### src/rtl/itcm_arbiter_if.sv
// ITCM arbiter bus bundle: IFU command/response, LSU command/response and
// the single-port RAM side. The arbiter uses the slave view; whoever drives
// the IFU/LSU requests and models the RAM uses the master view.
interface itcm_arbiter_if #(
  parameter int AW        = 32,
  parameter int DW        = 32,
  parameter int RAM_DEPTH = 14
);
  // IFU side
  logic                 ifu_cmd_valid;
  logic                 ifu_cmd_ready;
  logic [AW-1:0]        ifu_cmd_addr;
  logic                 ifu_rsp_valid;
  logic                 ifu_rsp_ready;
  logic [DW-1:0]        ifu_rsp_rdata;
  logic                 ifu_rsp_err;
  logic                 flush;
  // LSU side
  logic                 lsu_cmd_valid;
  logic                 lsu_cmd_ready;
  logic                 lsu_cmd_read;
  logic [AW-1:0]        lsu_cmd_addr;
  logic [DW-1:0]        lsu_cmd_wdata;
  logic [DW/8-1:0]      lsu_cmd_wmask;
  logic                 lsu_rsp_valid;
  logic                 lsu_rsp_ready;
  logic [DW-1:0]        lsu_rsp_rdata;
  logic                 lsu_rsp_err;
  // RAM side
  logic                 ram_ena;
  logic [DW/8-1:0]      ram_wea;
  logic [RAM_DEPTH-1:0] ram_addr;
  logic [DW-1:0]        ram_din;
  logic [DW-1:0]        ram_dout;

  modport slave (
    input  ifu_cmd_valid, ifu_cmd_addr, ifu_rsp_ready, flush,
    input  lsu_cmd_valid, lsu_cmd_read, lsu_cmd_addr, lsu_cmd_wdata,
    input  lsu_cmd_wmask, lsu_rsp_ready, ram_dout,
    output ifu_cmd_ready, ifu_rsp_valid, ifu_rsp_rdata, ifu_rsp_err,
    output lsu_cmd_ready, lsu_rsp_valid, lsu_rsp_rdata, lsu_rsp_err,
    output ram_ena, ram_wea, ram_addr, ram_din
  );

  modport master (
    output ifu_cmd_valid, ifu_cmd_addr, ifu_rsp_ready, flush,
    output lsu_cmd_valid, lsu_cmd_read, lsu_cmd_addr, lsu_cmd_wdata,
    output lsu_cmd_wmask, lsu_rsp_ready, ram_dout,
    input  ifu_cmd_ready, ifu_rsp_valid, ifu_rsp_rdata, ifu_rsp_err,
    input  lsu_cmd_ready, lsu_rsp_valid, lsu_rsp_rdata, lsu_rsp_err,
    input  ram_ena, ram_wea, ram_addr, ram_din
  );
endinterface

### src/rtl/itcm_arbiter.sv
// ITCM arbiter: shares one single-port RAM between the instruction fetch
// unit and the load/store unit. One access per cycle overall; each port has
// a one-deep response slot so a stalled response does not lose RAM data.
// LSU wins by default; the IFU is forced through after STARVE_MAX denials.
module itcm_arbiter #(
  parameter int          AW          = 32,
  parameter int          DW          = 32,
  parameter int          RAM_DEPTH   = 14,
  parameter logic [AW-1:0] REGION_BASE = '0,
  parameter int          STARVE_MAX  = 4
) (
  input  logic           clk,
  input  logic           rst,
  itcm_arbiter_if.slave  bus
);

  typedef enum logic [1:0] {
    SLOT_EMPTY,
    SLOT_LIVE,
    SLOT_HELD
  } slot_e;

  localparam int RW = AW - RAM_DEPTH - 2;
  localparam int SW = (STARVE_MAX < 1) ? 1 : $clog2(STARVE_MAX + 1);
  localparam logic [SW-1:0] STARVE_LIM = SW'(STARVE_MAX);
  localparam logic [RW-1:0] REGION     = REGION_BASE[RW-1:0];

  slot_e           ifu_slot_q, ifu_slot_d;
  slot_e           lsu_slot_q, lsu_slot_d;
  logic [SW-1:0]   starve_q, starve_d;
  logic [DW-1:0]   ifu_hold_rdata_q, ifu_hold_rdata_d;
  logic            ifu_hold_err_q, ifu_hold_err_d;
  logic [DW-1:0]   lsu_hold_rdata_q, lsu_hold_rdata_d;
  logic            lsu_hold_err_q, lsu_hold_err_d;
  // "zero" marks a LIVE response whose data must not come from ram_dout
  // (error or LSU write); "err" is the error flag for that response.
  logic            ifu_live_zero_q, ifu_live_zero_d;
  logic            ifu_live_err_q, ifu_live_err_d;
  logic            lsu_live_zero_q, lsu_live_zero_d;
  logic            lsu_live_err_q, lsu_live_err_d;

  logic [DW-1:0]   ifu_live_rdata, lsu_live_rdata;
  logic            ifu_fire, lsu_fire;
  logic            grant_ifu, starve_full;
  logic            ifu_acc, lsu_acc;
  logic            ifu_err, lsu_err;

  // Response outputs: LIVE passes RAM data through, HELD replays the hold register
  always_comb begin
    ifu_live_rdata    = ifu_live_zero_q ? '0 : bus.ram_dout;
    lsu_live_rdata    = lsu_live_zero_q ? '0 : bus.ram_dout;
    bus.ifu_rsp_valid = (ifu_slot_q != SLOT_EMPTY) && !bus.flush;
    bus.lsu_rsp_valid = (lsu_slot_q != SLOT_EMPTY);
    bus.ifu_rsp_rdata = '0;
    bus.ifu_rsp_err   = 1'b0;
    bus.lsu_rsp_rdata = '0;
    bus.lsu_rsp_err   = 1'b0;
    case (ifu_slot_q)
      SLOT_LIVE: begin
        bus.ifu_rsp_rdata = ifu_live_rdata;
        bus.ifu_rsp_err   = ifu_live_err_q;
      end
      SLOT_HELD: begin
        bus.ifu_rsp_rdata = ifu_hold_rdata_q;
        bus.ifu_rsp_err   = ifu_hold_err_q;
      end
      default: ;
    endcase
    case (lsu_slot_q)
      SLOT_LIVE: begin
        bus.lsu_rsp_rdata = lsu_live_rdata;
        bus.lsu_rsp_err   = lsu_live_err_q;
      end
      SLOT_HELD: begin
        bus.lsu_rsp_rdata = lsu_hold_rdata_q;
        bus.lsu_rsp_err   = lsu_hold_err_q;
      end
      default: ;
    endcase
    ifu_fire = bus.ifu_rsp_valid && bus.ifu_rsp_ready;
    lsu_fire = bus.lsu_rsp_valid && bus.lsu_rsp_ready;
  end

  // Arbitration, command acceptance and RAM drive
  always_comb begin
    starve_full = (starve_q == STARVE_LIM);
    grant_ifu   = !bus.lsu_cmd_valid || starve_full;
    // Readies are masked by rst so every handshake output is low during reset.
    bus.ifu_cmd_ready = !rst && !bus.flush && grant_ifu &&
                        ((ifu_slot_q == SLOT_EMPTY) || ifu_fire);
    bus.lsu_cmd_ready = !rst && !grant_ifu &&
                        ((lsu_slot_q == SLOT_EMPTY) || lsu_fire);
    ifu_acc = bus.ifu_cmd_valid && bus.ifu_cmd_ready;
    lsu_acc = bus.lsu_cmd_valid && bus.lsu_cmd_ready;
    ifu_err = (bus.ifu_cmd_addr[1:0] != 2'b00) ||
              (bus.ifu_cmd_addr[AW-1:RAM_DEPTH+2] != REGION);
    lsu_err = (bus.lsu_cmd_addr[1:0] != 2'b00) ||
              (bus.lsu_cmd_addr[AW-1:RAM_DEPTH+2] != REGION);

    bus.ram_ena  = 1'b0;
    bus.ram_wea  = '0;
    bus.ram_addr = '0;
    bus.ram_din  = '0;
    if (ifu_acc && !ifu_err) begin
      bus.ram_ena  = 1'b1;
      bus.ram_addr = bus.ifu_cmd_addr[RAM_DEPTH+1:2];
      bus.ram_din  = bus.lsu_cmd_wdata;
    end else if (lsu_acc && !lsu_err) begin
      bus.ram_ena  = 1'b1;
      bus.ram_addr = bus.lsu_cmd_addr[RAM_DEPTH+1:2];
      bus.ram_din  = bus.lsu_cmd_wdata;
      if (!bus.lsu_cmd_read) bus.ram_wea = bus.lsu_cmd_wmask;
    end
  end

  // Next state: starve counter and per-port response slots
  always_comb begin
    starve_d = starve_q;
    if (!bus.ifu_cmd_valid || ifu_acc) starve_d = '0;
    else if (!starve_full)             starve_d = starve_q + 1'b1;

    ifu_slot_d       = ifu_slot_q;
    ifu_hold_rdata_d = ifu_hold_rdata_q;
    ifu_hold_err_d   = ifu_hold_err_q;
    ifu_live_zero_d  = ifu_live_zero_q;
    ifu_live_err_d   = ifu_live_err_q;
    case (ifu_slot_q)
      SLOT_LIVE: begin
        if (ifu_fire) begin
          ifu_slot_d = SLOT_EMPTY;
        end else begin
          ifu_slot_d       = SLOT_HELD;
          ifu_hold_rdata_d = ifu_live_rdata;
          ifu_hold_err_d   = ifu_live_err_q;
        end
      end
      SLOT_HELD: if (ifu_fire) ifu_slot_d = SLOT_EMPTY;
      default: ;
    endcase
    if (ifu_acc) begin
      ifu_slot_d      = SLOT_LIVE;
      ifu_live_zero_d = ifu_err;
      ifu_live_err_d  = ifu_err;
    end
    // Flush wins over the LIVE->HELD capture so the fetch is dropped outright.
    if (bus.flush) ifu_slot_d = SLOT_EMPTY;

    lsu_slot_d       = lsu_slot_q;
    lsu_hold_rdata_d = lsu_hold_rdata_q;
    lsu_hold_err_d   = lsu_hold_err_q;
    lsu_live_zero_d  = lsu_live_zero_q;
    lsu_live_err_d   = lsu_live_err_q;
    case (lsu_slot_q)
      SLOT_LIVE: begin
        if (lsu_fire) begin
          lsu_slot_d = SLOT_EMPTY;
        end else begin
          lsu_slot_d       = SLOT_HELD;
          lsu_hold_rdata_d = lsu_live_rdata;
          lsu_hold_err_d   = lsu_live_err_q;
        end
      end
      SLOT_HELD: if (lsu_fire) lsu_slot_d = SLOT_EMPTY;
      default: ;
    endcase
    if (lsu_acc) begin
      lsu_slot_d      = SLOT_LIVE;
      lsu_live_zero_d = lsu_err || !bus.lsu_cmd_read;
      lsu_live_err_d  = lsu_err;
    end
  end

  // State registers, cleared asynchronously so in-flight accesses are dropped
  always_ff @(posedge clk or posedge rst) begin
    if (rst) begin
      ifu_slot_q       <= SLOT_EMPTY;
      lsu_slot_q       <= SLOT_EMPTY;
      starve_q         <= '0;
      ifu_hold_rdata_q <= '0;
      ifu_hold_err_q   <= 1'b0;
      lsu_hold_rdata_q <= '0;
      lsu_hold_err_q   <= 1'b0;
      ifu_live_zero_q  <= 1'b0;
      ifu_live_err_q   <= 1'b0;
      lsu_live_zero_q  <= 1'b0;
      lsu_live_err_q   <= 1'b0;
    end else begin
      ifu_slot_q       <= ifu_slot_d;
      lsu_slot_q       <= lsu_slot_d;
      starve_q         <= starve_d;
      ifu_hold_rdata_q <= ifu_hold_rdata_d;
      ifu_hold_err_q   <= ifu_hold_err_d;
      lsu_hold_rdata_q <= lsu_hold_rdata_d;
      lsu_hold_err_q   <= lsu_hold_err_d;
      ifu_live_zero_q  <= ifu_live_zero_d;
      ifu_live_err_q   <= ifu_live_err_d;
      lsu_live_zero_q  <= lsu_live_zero_d;
      lsu_live_err_q   <= lsu_live_err_d;
    end
  end

endmodule

### src/flat_wrapper.sv
// flat-port wrapper written by rule: the top's interface ports become plain ports
module itcm_arbiter_flat 
#(
  parameter int          AW          = 32,
  parameter int          DW          = 32,
  parameter int          RAM_DEPTH   = 14,
  parameter logic [AW-1:0] REGION_BASE = '0,
  parameter int          STARVE_MAX  = 4
)
  (clk, rst, bus_ifu_cmd_valid, bus_ifu_cmd_addr, bus_ifu_rsp_ready, bus_flush, bus_lsu_cmd_valid, bus_lsu_cmd_read, bus_lsu_cmd_addr, bus_lsu_cmd_wdata, bus_lsu_cmd_wmask, bus_lsu_rsp_ready, bus_ram_dout, bus_ifu_cmd_ready, bus_ifu_rsp_valid, bus_ifu_rsp_rdata, bus_ifu_rsp_err, bus_lsu_cmd_ready, bus_lsu_rsp_valid, bus_lsu_rsp_rdata, bus_lsu_rsp_err, bus_ram_ena, bus_ram_wea, bus_ram_addr, bus_ram_din);
  itcm_arbiter_if #(.AW(AW), .DW(DW), .RAM_DEPTH(RAM_DEPTH)) bus_i ();
  input  logic clk;
  input  logic rst;
  input wire logic [$bits(bus_i.ifu_cmd_valid)-1:0] bus_ifu_cmd_valid;
  input wire logic [$bits(bus_i.ifu_cmd_addr)-1:0] bus_ifu_cmd_addr;
  input wire logic [$bits(bus_i.ifu_rsp_ready)-1:0] bus_ifu_rsp_ready;
  input wire logic [$bits(bus_i.flush)-1:0] bus_flush;
  input wire logic [$bits(bus_i.lsu_cmd_valid)-1:0] bus_lsu_cmd_valid;
  input wire logic [$bits(bus_i.lsu_cmd_read)-1:0] bus_lsu_cmd_read;
  input wire logic [$bits(bus_i.lsu_cmd_addr)-1:0] bus_lsu_cmd_addr;
  input wire logic [$bits(bus_i.lsu_cmd_wdata)-1:0] bus_lsu_cmd_wdata;
  input wire logic [$bits(bus_i.lsu_cmd_wmask)-1:0] bus_lsu_cmd_wmask;
  input wire logic [$bits(bus_i.lsu_rsp_ready)-1:0] bus_lsu_rsp_ready;
  input wire logic [$bits(bus_i.ram_dout)-1:0] bus_ram_dout;
  output wire logic [$bits(bus_i.ifu_cmd_ready)-1:0] bus_ifu_cmd_ready;
  output wire logic [$bits(bus_i.ifu_rsp_valid)-1:0] bus_ifu_rsp_valid;
  output wire logic [$bits(bus_i.ifu_rsp_rdata)-1:0] bus_ifu_rsp_rdata;
  output wire logic [$bits(bus_i.ifu_rsp_err)-1:0] bus_ifu_rsp_err;
  output wire logic [$bits(bus_i.lsu_cmd_ready)-1:0] bus_lsu_cmd_ready;
  output wire logic [$bits(bus_i.lsu_rsp_valid)-1:0] bus_lsu_rsp_valid;
  output wire logic [$bits(bus_i.lsu_rsp_rdata)-1:0] bus_lsu_rsp_rdata;
  output wire logic [$bits(bus_i.lsu_rsp_err)-1:0] bus_lsu_rsp_err;
  output wire logic [$bits(bus_i.ram_ena)-1:0] bus_ram_ena;
  output wire logic [$bits(bus_i.ram_wea)-1:0] bus_ram_wea;
  output wire logic [$bits(bus_i.ram_addr)-1:0] bus_ram_addr;
  output wire logic [$bits(bus_i.ram_din)-1:0] bus_ram_din;
  assign bus_i.ifu_cmd_valid = bus_ifu_cmd_valid;
  assign bus_i.ifu_cmd_addr = bus_ifu_cmd_addr;
  assign bus_i.ifu_rsp_ready = bus_ifu_rsp_ready;
  assign bus_i.flush = bus_flush;
  assign bus_i.lsu_cmd_valid = bus_lsu_cmd_valid;
  assign bus_i.lsu_cmd_read = bus_lsu_cmd_read;
  assign bus_i.lsu_cmd_addr = bus_lsu_cmd_addr;
  assign bus_i.lsu_cmd_wdata = bus_lsu_cmd_wdata;
  assign bus_i.lsu_cmd_wmask = bus_lsu_cmd_wmask;
  assign bus_i.lsu_rsp_ready = bus_lsu_rsp_ready;
  assign bus_i.ram_dout = bus_ram_dout;
  assign bus_ifu_cmd_ready = bus_i.ifu_cmd_ready;
  assign bus_ifu_rsp_valid = bus_i.ifu_rsp_valid;
  assign bus_ifu_rsp_rdata = bus_i.ifu_rsp_rdata;
  assign bus_ifu_rsp_err = bus_i.ifu_rsp_err;
  assign bus_lsu_cmd_ready = bus_i.lsu_cmd_ready;
  assign bus_lsu_rsp_valid = bus_i.lsu_rsp_valid;
  assign bus_lsu_rsp_rdata = bus_i.lsu_rsp_rdata;
  assign bus_lsu_rsp_err = bus_i.lsu_rsp_err;
  assign bus_ram_ena = bus_i.ram_ena;
  assign bus_ram_wea = bus_i.ram_wea;
  assign bus_ram_addr = bus_i.ram_addr;
  assign bus_ram_din = bus_i.ram_din;
  itcm_arbiter #(.AW(AW), .DW(DW), .RAM_DEPTH(RAM_DEPTH), .REGION_BASE(REGION_BASE), .STARVE_MAX(STARVE_MAX)) u_core (.clk(clk), .rst(rst), .bus(bus_i));
endmodule
### config.mk
export PLATFORM = asap7
export DESIGN_NAME = itcm_arbiter_flat
export DESIGN_NICKNAME = d
export VERILOG_FILES = /design/src/rtl/itcm_arbiter_if.sv /design/src/rtl/itcm_arbiter.sv /design/src/flat_wrapper.sv
export SDC_FILE = /design/constraint.sdc
export NUM_CORES = 1
export LEC_CHECK = 0
export ABC_AREA = 1
export ABC_CLOCK_PERIOD_IN_PS = 400
export BUFFER_PORTS_ARGS = -buffer_cell BUFx3_ASAP7_75t_R
export CAP_MARGIN = 20
export CORE_MARGIN = 3
export CORE_UTILIZATION = 40
export CORNER = TC
export CTS_CLUSTER_SIZE = 12
export DETAILED_ROUTE_END_ITERATION = 6
export PLACE_DENSITY = 0.72
export SLEW_MARGIN = 20
export SYNTH_ARGS = -nofsm -noshare
export SYNTH_HDL_FRONTEND = slang
export SYNTH_SLANG_ARGS = --single-unit
export TNS_END_PERCENT = 1
### constraint.sdc
# times in ps, capacitances in fF
create_clock -name clk -period 400 [get_ports clk]
set_clock_uncertainty 5 [all_clocks]
set_input_delay 60 -clock clk [delete_from_list [all_inputs] [get_ports clk]]
set_output_delay 60 -clock clk [all_outputs]
set_load 2 [all_outputs]
==> results of run 1 <==
## cell usage in the layout, fill, tap and decap left out, types with 2 or more instances in the layout
cell type	instances
BUFx3	280
INVx3	2
AO21x1	70
DFFASRHQNx1	76
BUFx6f	8
INVx1	122
NAND2x2	2
AOI21x1	34
OAI21x1	7
NOR2x2	3
AND2x2	3
BUFx4	9
BUFx8	3
AND4x1	2
NAND3x1	32
NAND2x1	28
AND3x1	71
NOR2x1	30
TIEHIx1	76
NAND3x2	2
AO32x1	64
## final timing paths
kind,start,end
worst max-delay path,u_core.starve_q[0]$_DFFE_PP0P_,bus_ram_wea[0]
worst min-delay path,bus_ifu_cmd_valid,u_core.starve_q[2]$_DFFE_PP0P_
worst max register to register,u_core.lsu_slot_q[0]$_DFFE_PP0P_,u_core.lsu_hold_rdata_q[26]$_DFFE_PP0P_
worst min register to register,u_core.ifu_hold_rdata_q[7]$_DFFE_PP0P_,u_core.ifu_hold_rdata_q[7]$_DFFE_PP0P_
max in group asynchronous,rst,u_core.lsu_hold_rdata_q[12]$_DFFE_PP0P_
min in group asynchronous,rst,u_core.ifu_hold_rdata_q[28]$_DFFE_PP0P_
## registers in the layout (all words and copies together) (netlist names)
| signal | flops |
|---|---|
| u_core.ifu_hold_err_q | 1 |
| u_core.ifu_hold_rdata_q | 32 |
| u_core.ifu_live_zero_q | 1 |
| u_core.ifu_slot_q | 2 |
| u_core.lsu_hold_err_q | 1 |
| u_core.lsu_hold_rdata_q | 32 |
| u_core.lsu_live_err_q | 1 |
| u_core.lsu_live_zero_q | 1 |
| u_core.lsu_slot_q | 2 |
| u_core.starve_q | 3 |
## repair_timing
action,in CTS,in global routing
hold buffers,0,0
setup endpoints to repair,43,55
resized for setup,4,5
setup buffers,5,1
pin swaps,1,7
## through the flow
stage	setup slack (ps)	util	TNS, ps	hold slack (ps)
after floorplan	84.61	-	0	57.34
after global placement	44.84	0.5686	0	63.82
after detailed placement	41.72	0.5686	0	63.92
after CTS	0.4453	0.5816	0	6.952
after global routing	-4.859	0.5829	-61.51	5.731
final	9.609	0.5829	0	10.60
## power by group
group	switching [W]	internal (W)	total, W
sequential	0.0000135	0.000202	0.000215
clock	0.0000785	0.0000709	0.000149
combinational	0.000107	0.0000901	0.000197
## per-layer routing
layer,global-route usage,vias to the layer above,wire (um)
M1,-,2634,-
M2,0.1507,3715,826
M3,0.1319,637,1057
M4,0.08414,131,621
M5,0.04254,6,222
M6,0,4,0
M7,0,-,2
## final cells by class
class / instances / area (um2)
fillers: 994 / 75.39
multi-input cells: 354 / 37.32
flip-flops and latches: 76 / 28.81
repair buffers: 290 / 25.89
inverters: 123 / 5.395
tie cells: 76 / 3.324
well taps: 98 / 2.858
clock buffers: 13 / 1.516
clock inverters: 3 / 0.2333
## kinds of logic (layout without fill, tap and decap cells)
logic type               after synthesis  in the layout  synth area share
buffers and inverters                172            429            0.1232
AND/OR/NAND/NOR                      174            174            0.2404
other                                  1             76         0.0005812
adder cells (fa/ha/maj)                1              1          0.001744
flip-flops                            76             76            0.3828
AO/OA/AOI/OAI                        178            178            0.2491
XOR/XNOR                               1              1          0.002131
==> metrics.md, run 1 <==
| Metric | Value |
|---|---|
| Clock Latency Late Sink | approximately 63 ps |
| Layout cell share with drive strength beyond 1 | 0.3422 |
| Arrival time worst endpoint | about 330 ps |
| Final setup fails | 0 |
| Hold Path Stages | 2 |
| Netlist cell types | 25 |
| Routed wire length per instance | 2.643 um |
| Largest area contributor in the netlist | DFFASRHQNx1 |
| Hold Crit Class | in2reg |
| Post-DP HPWL | 2.163 mm |
| Post-synth ARST share | 1.000 |
| CP Max Fanout | 22 |
| Placed inst area | roughly 100 um2 |
| Delay-heaviest family, CP | simple AND/OR/NAND/NOR gates |
| P&R area growth vs syn | 39.98% |
| Power density over cell area | 5330 mW/mm2 |
| Ant diodes | 0 |
| CP max-delay cell | DFFASRHQNx1 |
| Die width | about 20 um |
| Post-DRT Antenna Nets | 0 |
| All-Layer GR Usage | 0.08156 |
| Final std cells w/o fill | roughly 1000 |
| IO Pins | 261 |
| Clock Pin Slew Worst Setup and Hold Paths | between 20 and 25 ps |
| Final hold vios | 0 |
| Most frequent CP cell | NOR2x1 |
| Max-Slew Margin vs Limit | 0.4815 |
| R2R depth | 5 |
| Global-route wire length before repair | 3.900 mm |
| Mapped Cells | around 600 |
| Nature of the critical path endpoint | output pin |
| Yosys reg bits | 76 |
| Die H | a little under 20 um |
| Final Max Tran Viols | 0 |
| CP Class | reg2out |
| Initial DRC count | around 250 |
| Clock tree buffer depth | 2 |
| CP peak stage delay | between 60 and 70 ps |
| Synth Cell Area | 75.26 um2 |
| Post-route cell area | 105.4 um2 |
| Final worst path period share | 0.9760 |
| Post-synthesis sequential area ratio | 0.3828 |
| Post-synth top cells | 123 x INVx1, 76 x DFFASRHQNx1, 71 x AND3x1, 70 x AO21x1, 64 x AO32x1 |
| CTS Buf Count | 9 |
| Primary FF master, synth | DFFASRHQNx1 |
| Layout Nets | between 1000 and 1500 |
| Core Footprint | roughly 180 um2 |
| Largest net degree at the start of global routing | 57 |
| Outcome | complete, no violations |
| WP buf/inv | 2 |
| Top-count cell post-synth | INVx1 |
| Startpoint Class | flop |
| Vias per cell | about 6.9 |
| Fmax achieved | between 2000 and 3000 MHz |
| Placed cell count | a little over 1000 |
| GPL Wtd Cong | 0.5884 |
| Clock sink count | between 70 and 80 |
| Average cell area after synthesis | between 0.1 and 0.15 um2 |
| Vias in the first global route | around 6400 |
| TritonCTS clock tree | built |
| CP required | about 340 ps |
| Total power | about 0.00056 W |
| Critical Path, Cell by Cell | NAND2x1 -> OAI21x1 -> NOR2x1 -> BUFx5 -> NAND3x2 -> NOR2x1 -> BUFx3 |
| H-tree depth | 3 |
| Gr ovfl total | 0 |
| YS warnings | 1 |
| RSZ-0062 raised after global routing | yes |
| Least-Margin Pin Slew | 165.9 ps |
| Period minus WS final | just under 400 ps |
| Clock root buffer | BUFx4 |
| CP Depth | 7 |
| Total of max-cap violations | 0 |
| Initial core utilization | 0.4164 |
| Static leakage | about 96 nW |
| Post-route DRC | 0 |
| Synth area leaders | DFFASRHQNx1 38%, AO32x1 9.9%, AND3x1 8.3% |
| DRT Pass-1 Iters | 4 |
| Port Buf Inserts | 260 |
| Synth top area share | 0.3828 |
| Reg2reg setup slack | slightly below 100 ps |
| Drt total wl | approximately 2.7 mm |
| Via count | a little over 7000 |
| Rows | 49 |
| Max VDD drop | approximately 0.0022 V |
| Die Area | between 300 and 400 um2 |
Power figures use the tool's default switching activity.
==> run 2: changes to the inputs <==
--- a/config.mk
+++ b/config.mk
@@ -9,13 +9,12 @@
 export ABC_CLOCK_PERIOD_IN_PS = 400
 export BUFFER_PORTS_ARGS = -buffer_cell BUFx3_ASAP7_75t_R
 export CAP_MARGIN = 20
-export CORE_MARGIN = 3
+export CORE_MARGIN = 1.5
 export CORE_UTILIZATION = 40
 export CORNER = TC
 export CTS_CLUSTER_SIZE = 12
 export DETAILED_ROUTE_END_ITERATION = 6
 export PLACE_DENSITY = 0.72
-export SLEW_MARGIN = 20
 export SYNTH_ARGS = -nofsm -noshare
 export SYNTH_HDL_FRONTEND = slang
 export SYNTH_SLANG_ARGS = --single-unit
==> run 2 against run 1 <==
Routed wire length shrank 16%. Critical path depth is the same. Combinational power is essentially flat. Cell count grew 0.19%. Power shrank 2.1%. Design area is essentially flat. Sequential power is essentially flat. Die area shrank 28%. Clock power shrank 6%. Largest power group unchanged. First-iteration DRC count shrank 26%. Core utilization shrank 1.2 points. Non-clock buffer count is the same.
==> metrics.md, run 2 (same netlist as run 1, synthesis figures left out) <==
| Metric | Value |
|---|---|
| GPL Wtd Cong | between 0.6 and 0.7 |
| Routed wire length per instance | 2.218 um |
| Largest regs | u_core.ifu_hold_rdata_q: 32 flops, u_core.lsu_hold_rdata_q: 32 flops, u_core.starve_q: 3 flops |
| Global-route wire length before repair | between 3 and 4 mm |
| Post-placement worst setup slack | about 42 ps |
| Layout cell share with drive strength beyond 1 | 0.3422 |
| Ant diodes | 0 |
| Arrival time worst endpoint | 322 ps |
| Post-DP HPWL | 1.782 mm |
| Die H | roughly 17 um |
| Clock sink count | 76 |
| Vias per cell | 6.824 |
| Power density over cell area | ~5200 mW/mm2 |
| Nature of the critical path endpoint | output pin |
| Clock Pin Slew Worst Setup and Hold Paths | around 22 ps |
| Reg2reg setup slack | around 94 ps |
| H-tree depth | 3 |
| Drt total wl | around 2.3 mm |
| Post-route DRC | 0 |
| Final worst path period share | 0.9676 |
| Clock root buffer | BUFx4 |
| Final setup fails | 0 |
| Clock tree buffer depth | 2 |
| Commonest non-fill, non-tap cell in the layout | BUFx3 |
| Initial DRC count | approximately 180 |
| Clock Latency Late Sink | around 62 ps |
| Static leakage | ~96 nW |
| All-Layer GR Usage | 0.09824 |
| M3 WL | ~960 um |
| Setup TNS | 0 ps |
| CP Class | reg2out |
| Outcome | complete, no violations |
| Core Footprint | ~180 um2 |
| Die Area | between 200 and 300 um2 |
| HP Start | bus_ifu_cmd_valid |
| CP Launch Point | u_core.starve_q[1]$_DFFE_PP0P_ |
| Rows | 50 |
| Final WS setup | ~13 ps |
| Least-Margin Pin Slew | 163.4 ps |
| CTS Buf Count | 9 |
| Via count | just over 7000 |
| Port Buf Inserts | 260 |
| Routed wl M4 | 494 um |
| Fmax achieved | 2584 MHz |
| Max-Slew Margin vs Limit | 0.4894 |
| CP Max Fanout | 22 |
| Final core area utilization | 0.5711 |
| Initial core utilization | 0.4081 |
| P&R area growth vs syn | 39.95% |
| Most frequent cells in the layout | 281 x BUFx3, 121 x INVx1, 76 x DFFASRHQNx1, 76 x TIEHIx1, 71 x AND3x1 |
| DRT Pass-1 Iters | 6 |
| Period minus WS final | roughly 390 ps |
| Max VDD drop | between 0.0015 and 0.002 V |
| Post-DRT Antenna Nets | 0 |
| Die width | 16.72 um |
| Worst flop-to-flop path startpoint | u_core.ifu_slot_q[0]$_DFFE_PP0P_ |
| WL M2 | 746 um |
| IO Pins | between 200 and 300 |
| Largest net degree at the start of global routing | 53 |
| Vias in the first global route | 6403 |
| Total of max-cap violations | 0 |
| Top Metal Used | M5 |
| Gr ovfl total | 0 |
| Total power | between 0.0005 and 0.0006 W |
| Final Max Tran Viols | 0 |
| Layout Nets | 1070 |
| Startpoint Class | flop |
| TritonCTS clock tree | built |
| CP required | between 300 and 400 ps |
| Hold Crit Class | in2reg |
| Final hold vios | 0 |
## run 2: cell type report
cell class,count,area (um2)
fillers,1027,79.11
multi-input cells,354,37.27
flip-flops and latches,76,28.81
repair buffers,290,26.01
inverters,123,5.409
tie cells,76,3.324
well taps,100,2.916
clock buffers,13,1.341
clock inverters,3,0.2479
## run 2: final timing paths
kind                                                                end  depth (start not counted)
worst min register to register  u_core.ifu_hold_rdata_q[13]$_DFFE_PP0P_                          2
worst max register to register  u_core.ifu_hold_rdata_q[30]$_DFFE_PP0P_                          8
worst min-delay path                     u_core.starve_q[2]$_DFFE_PP0P_                          2
min in group asynchronous            u_core.ifu_live_zero_q$_DFFE_PP0P_                          2
worst max-delay path                                     bus_ram_wea[1]                          7
max in group asynchronous       u_core.ifu_hold_rdata_q[12]$_DFFE_PP0P_                          3
## run 2: where the power goes
part | total (W) | switching (W) | internal [W]
Clock | 0.000140 | 0.0000784 | 0.0000618
Combinational | 0.000196 | 0.000107 | 0.0000890
Sequential | 0.000214 | 0.0000120 | 0.000202
## run 2: timing repair
item                                    in CTS  in global routing
setup buffers                                4                  3
pin swaps                                    1                  2
endpoints found under the setup margin      43                 43
hold buffers                                 0                  0
cloned                                       0                  0
resized for setup                            7                  3
## run 2: critical path, cell delays in order, from the launching register on
cell and delay (ps):
DFFASRHQNx1 71, NAND2x1 18, OAI21x1 27, NOR2x1 29, BUFx10 39, NAND3x2 31, NOR2x1 16, BUFx3 22
## run 2: per-layer routing
| layer | GRT usage | vias to the layer above |
|---|---|---|
| M6 | 0 | 0 |
| M5 | 0.02860 | 0 |
| M4 | 0.08717 | 98 |
| M2 | 0.1971 | 3666 |
| M3 | 0.1743 | 665 |
| M1 | - | 2634 |
| M7 | 0 | - |
## run 2: stage by stage
stage	area, um2	std cells	hold slack, ps
3_5_place_dp	102.7	1012	63.91
5_1_grt	105.3	1035	6.761
3_3_place_gp	102.7	1012	63.85
4_1_cts	105.0	1032	8.766
2_1_floorplan	78.54	678	57.34
6_report	105.3	1035	11.98
==> run 3: changes to the inputs <==
--- a/config.mk
+++ b/config.mk
@@ -5,7 +5,6 @@
 export SDC_FILE = /design/constraint.sdc
 export NUM_CORES = 1
 export LEC_CHECK = 0
-export ABC_AREA = 1
 export ABC_CLOCK_PERIOD_IN_PS = 400
 export BUFFER_PORTS_ARGS = -buffer_cell BUFx3_ASAP7_75t_R
 export CAP_MARGIN = 20
@@ -14,7 +13,7 @@
 export CORNER = TC
 export CTS_CLUSTER_SIZE = 12
 export DETAILED_ROUTE_END_ITERATION = 6
-export PLACE_DENSITY = 0.72
+export PLACE_DENSITY = 0.74
 export SYNTH_ARGS = -nofsm -noshare
 export SYNTH_HDL_FRONTEND = slang
 export SYNTH_SLANG_ARGS = --single-unit
==> run 3 against run 2 <==
Power shrank 34%. Core utilization increased by 1.7 points. Design area down 8.1%. Global-route usage up 0.52 points. Cell count decreased by 11%. First-iteration DRC count up 8.2%. Critical endpoint is now bus_ram_din[20]. Largest power group is now clock.
==> metrics.md, run 3 <==
| Metric | Value |
|---|---|
| Fmax achieved | 2534 MHz |
| M3 WL | roughly 1.0 mm |
| Primary FF master, synth | DFFASRHQNx1 |
| Post-DP HPWL | ~1.7 mm |
| Initial core utilization | 0.4112 |
| Final setup fails | 0 |
| CP required | about 340 ps |
| Die H | roughly 16 um |
| Initial DRC count | roughly 200 |
| Final std cells w/o fill | 925 |
| All-Layer GR Usage | 0.1034 |
| Mapped Cells | 500 |
| YS warnings | 1 |
| Placed cell count | 898 |
| Clock root buffer | BUFx4 |
| CP Launch Point | u_core.starve_q[2]$_DFFE_PP0P_ |
| Max VDD drop | 0.001599 V |
| CP Max Fanout | 33 |
| Post-route cell area | between 90 and 100 um2 |
| Least-Margin Pin Slew | between 100 and 150 ps |
| Placed inst area | 93.88 um2 |
| Routed wl M4 | between 400 and 500 um |
| Netlist cell types | 32 |
| Nature of the critical path endpoint | output pin |
| Die width | around 16 um |
| Static leakage | 97.84 nW |
| Post-DRT Antenna Nets | 0 |
| Average cell area after synthesis | 0.1352 um2 |
| Top-count cell post-synth | AO32x1 |
| Max-Slew Margin vs Limit | 0.5457 |
| Vias in the first global route | 6345 |
| Clock sink count | between 70 and 80 |
| TritonCTS clock tree | built |
| Vias per cell | between 7 and 8 |
| R2R depth | 6 |
| Port Buf Inserts | 260 |
| Startpoint Class | flop |
| Outcome | complete, no violations |
| Global-route wire length before repair | 3.427 mm |
| Final Max Tran Viols | 0 |
| Layout cell share with drive strength beyond 1 | 0.4260 |
| RSZ-0062 raised after global routing | yes |
| Clock Latency Late Sink | between 60 and 70 ps |
| Gr ovfl total | 0 |
| WL M2 | ~710 um |
| Hold Crit Class | in2reg |
| Layout Nets | about 970 |
| P&R area growth vs syn | 43.08% |
| Synth top area share | 0.4260 |
| Via count | around 6700 |
| H-tree depth | 3 |
| Ant diodes | 0 |
| DRT Pass-1 Iters | 5 |
| GPL Wtd Cong | about 0.64 |
| Period minus WS final | 394.7 ps |
| Largest area contributor in the netlist | DFFASRHQNx1 |
| Reg2reg end | u_core.ifu_hold_rdata_q[3]$_DFFE_PP0P_ |
| Largest regs | u_core.ifu_hold_rdata_q: 32 flops, u_core.lsu_hold_rdata_q: 32 flops, u_core.starve_q: 3 flops |
| Post-synth ARST share | 1.000 |
| Most frequent cells in the layout | 280 x BUFx3, 79 x AO32x1, 76 x DFFASRHQNx1, 76 x TIEHIx1, 74 x INVx1 |
| Core Footprint | between 150 and 200 um2 |
| Clock Pin Slew Worst Setup and Hold Paths | 24 ps |
| Die Area | roughly 260 um2 |
| Arrival time worst endpoint | between 300 and 400 ps |
| Synth area leaders | DFFASRHQNx1 43%, AO32x1 14%, AND3x1 9.3% |
| Synth Cell Area | between 60 and 70 um2 |
| CP Class | reg2out |
| Post-synthesis sequential area ratio | 0.4260 |
| Final worst path period share | 0.9867 |
| CTS Buf Count | 9 |
| Rows | 47 |
| Final hold vios | 0 |
| Largest net degree at the start of global routing | between 70 and 80 |
| Clock tree buffer depth | 2 |
| Total of max-cap violations | 0 |
| Power density over cell area | between 3000 and 4000 mW/mm2 |
| Routed wire length per instance | roughly 2.5 um |
| IO Pins | roughly 260 |
| Reg2reg setup slack | about 120 ps |
| Post-synth top cells | 79 x AO32x1, 76 x DFFASRHQNx1, 75 x INVx1, 72 x AND3x1, 68 x AO21x1 |
| CP endpoint | bus_ram_din[20] |
| Commonest non-fill, non-tap cell in the layout | BUFx3 |
| Drt total wl | about 2.3 mm |
| Yosys reg bits | 76 |
| Post-route DRC | 0 |
| Worst flop-to-flop path startpoint | u_core.ifu_slot_q[0]$_DFFE_PP0P_ |
| Total power | roughly 0.00036 W |
## run 3: cell types whose count changed in the layout (fill, tap and decap cells not counted), sizes merged, moves of 4 or more
cell / change
INV: -46
NAND3: -34
AND2: +33
NOR2: -29
AOI21: -27
NAND2: -26
AO32: +16
OR3: +8
OR4: +8
OAI21: -4
## run 3: critical path, stage by stage (launching register included)
cell	delay (ps)
DFFASRHQNx1	68
INVx2	11
AO31x2	21
OR3x2	43
INVx4	11
AO32x2	32
BUFx12f	28
AND2x4	26
BUFx3	18
## run 3: cell families after synthesis
family	Yosys count	share of synthesized area
other	1	0.0006468
DFF	76	0.4260
AOI/OAI and AO/OA	162	0.2523
adders and majority gates	1	0.001940
buffers and inverters	124	0.1123
xor gates and xnor gates	1	0.002372
and+or+nand+nor	135	0.2044
## run 3: metrics by stage
| stage | util | worst slack (ps) | hold WS, ps | setup TNS [ps] |
|---|---|---|---|---|
| finish | 0.5883 | 5.300 | 13.41 | 0 |
| global route | 0.5883 | -0.2877 | 10.75 | -0.6726 |
| CTS | 0.5866 | 0.5594 | 12.12 | 0 |
| detailed placement | 0.5708 | 26.25 | 53.38 | 0 |
| global placement | 0.5708 | 29.63 | 53.07 | 0 |
| floorplan | - | 24.46 | 50.57 | 0 |
## run 3: worst min path at each step
stage	from	endpoint	slack, ps	depth (start not counted)
6_report	bus_ifu_cmd_valid	u_core.ifu_slot_q[0]$_DFFE_PP0P_	13	2
5_1_grt	bus_ifu_cmd_valid	u_core.ifu_slot_q[0]$_DFFE_PP0P_	11	2
3_3_place_gp	u_core.ifu_hold_err_q$_DFFE_PP0P_	u_core.ifu_hold_err_q$_DFFE_PP0P_	53	1
4_1_cts	bus_ifu_cmd_valid	u_core.ifu_slot_q[0]$_DFFE_PP0P_	12	2
3_5_place_dp	u_core.ifu_hold_err_q$_DFFE_PP0P_	u_core.ifu_hold_err_q$_DFFE_PP0P_	53	1
2_1_floorplan	u_core.ifu_hold_err_q$_DFFE_PP0P_	u_core.ifu_hold_err_q$_DFFE_PP0P_	51	1
## run 3: per-layer routing
metal	GRT usage	part of all wire	up-vias
M7	0	0	-
M4	0.06899	0.18	157
M3	0.2010	0.46	716
M1	-	-	2380
M5	0.03584	0.053	0
M2	0.2021	0.31	3418
M6	0	0	0
## run 3: what timing repair did
action | 4_1_cts | 5_1_grt
hold endpoints to repair | 1 | 0
resized for setup | 4 | 2
setup buffers | 8 | 2
gates cloned | 0 | 0
setup endpoints to repair | 71 | 55
pin swaps | 1 | 7
hold buffers | 1 | 0
## run 3: final cells by class
type / instances / area, um2
timing repair buffer: 287 / 25.53
inverter: 77 / 3.455
multi-input combinational: 299 / 31.22
clock buffer: 13 / 1.443
clock inverter: 3 / 0.2333
tie: 76 / 3.324
fill: 910 / 67.71
sequential: 76 / 28.81
tap: 94 / 2.741
## run 3: power by group
part	switching, W	internal, W	total (W)
Clock	0.0000773	0.0000672	0.000145
Combinational	0.0000482	0.0000404	0.0000887
Sequential	0.00000163	0.000129	0.000131
Total	0.000127	0.000237	0.000364
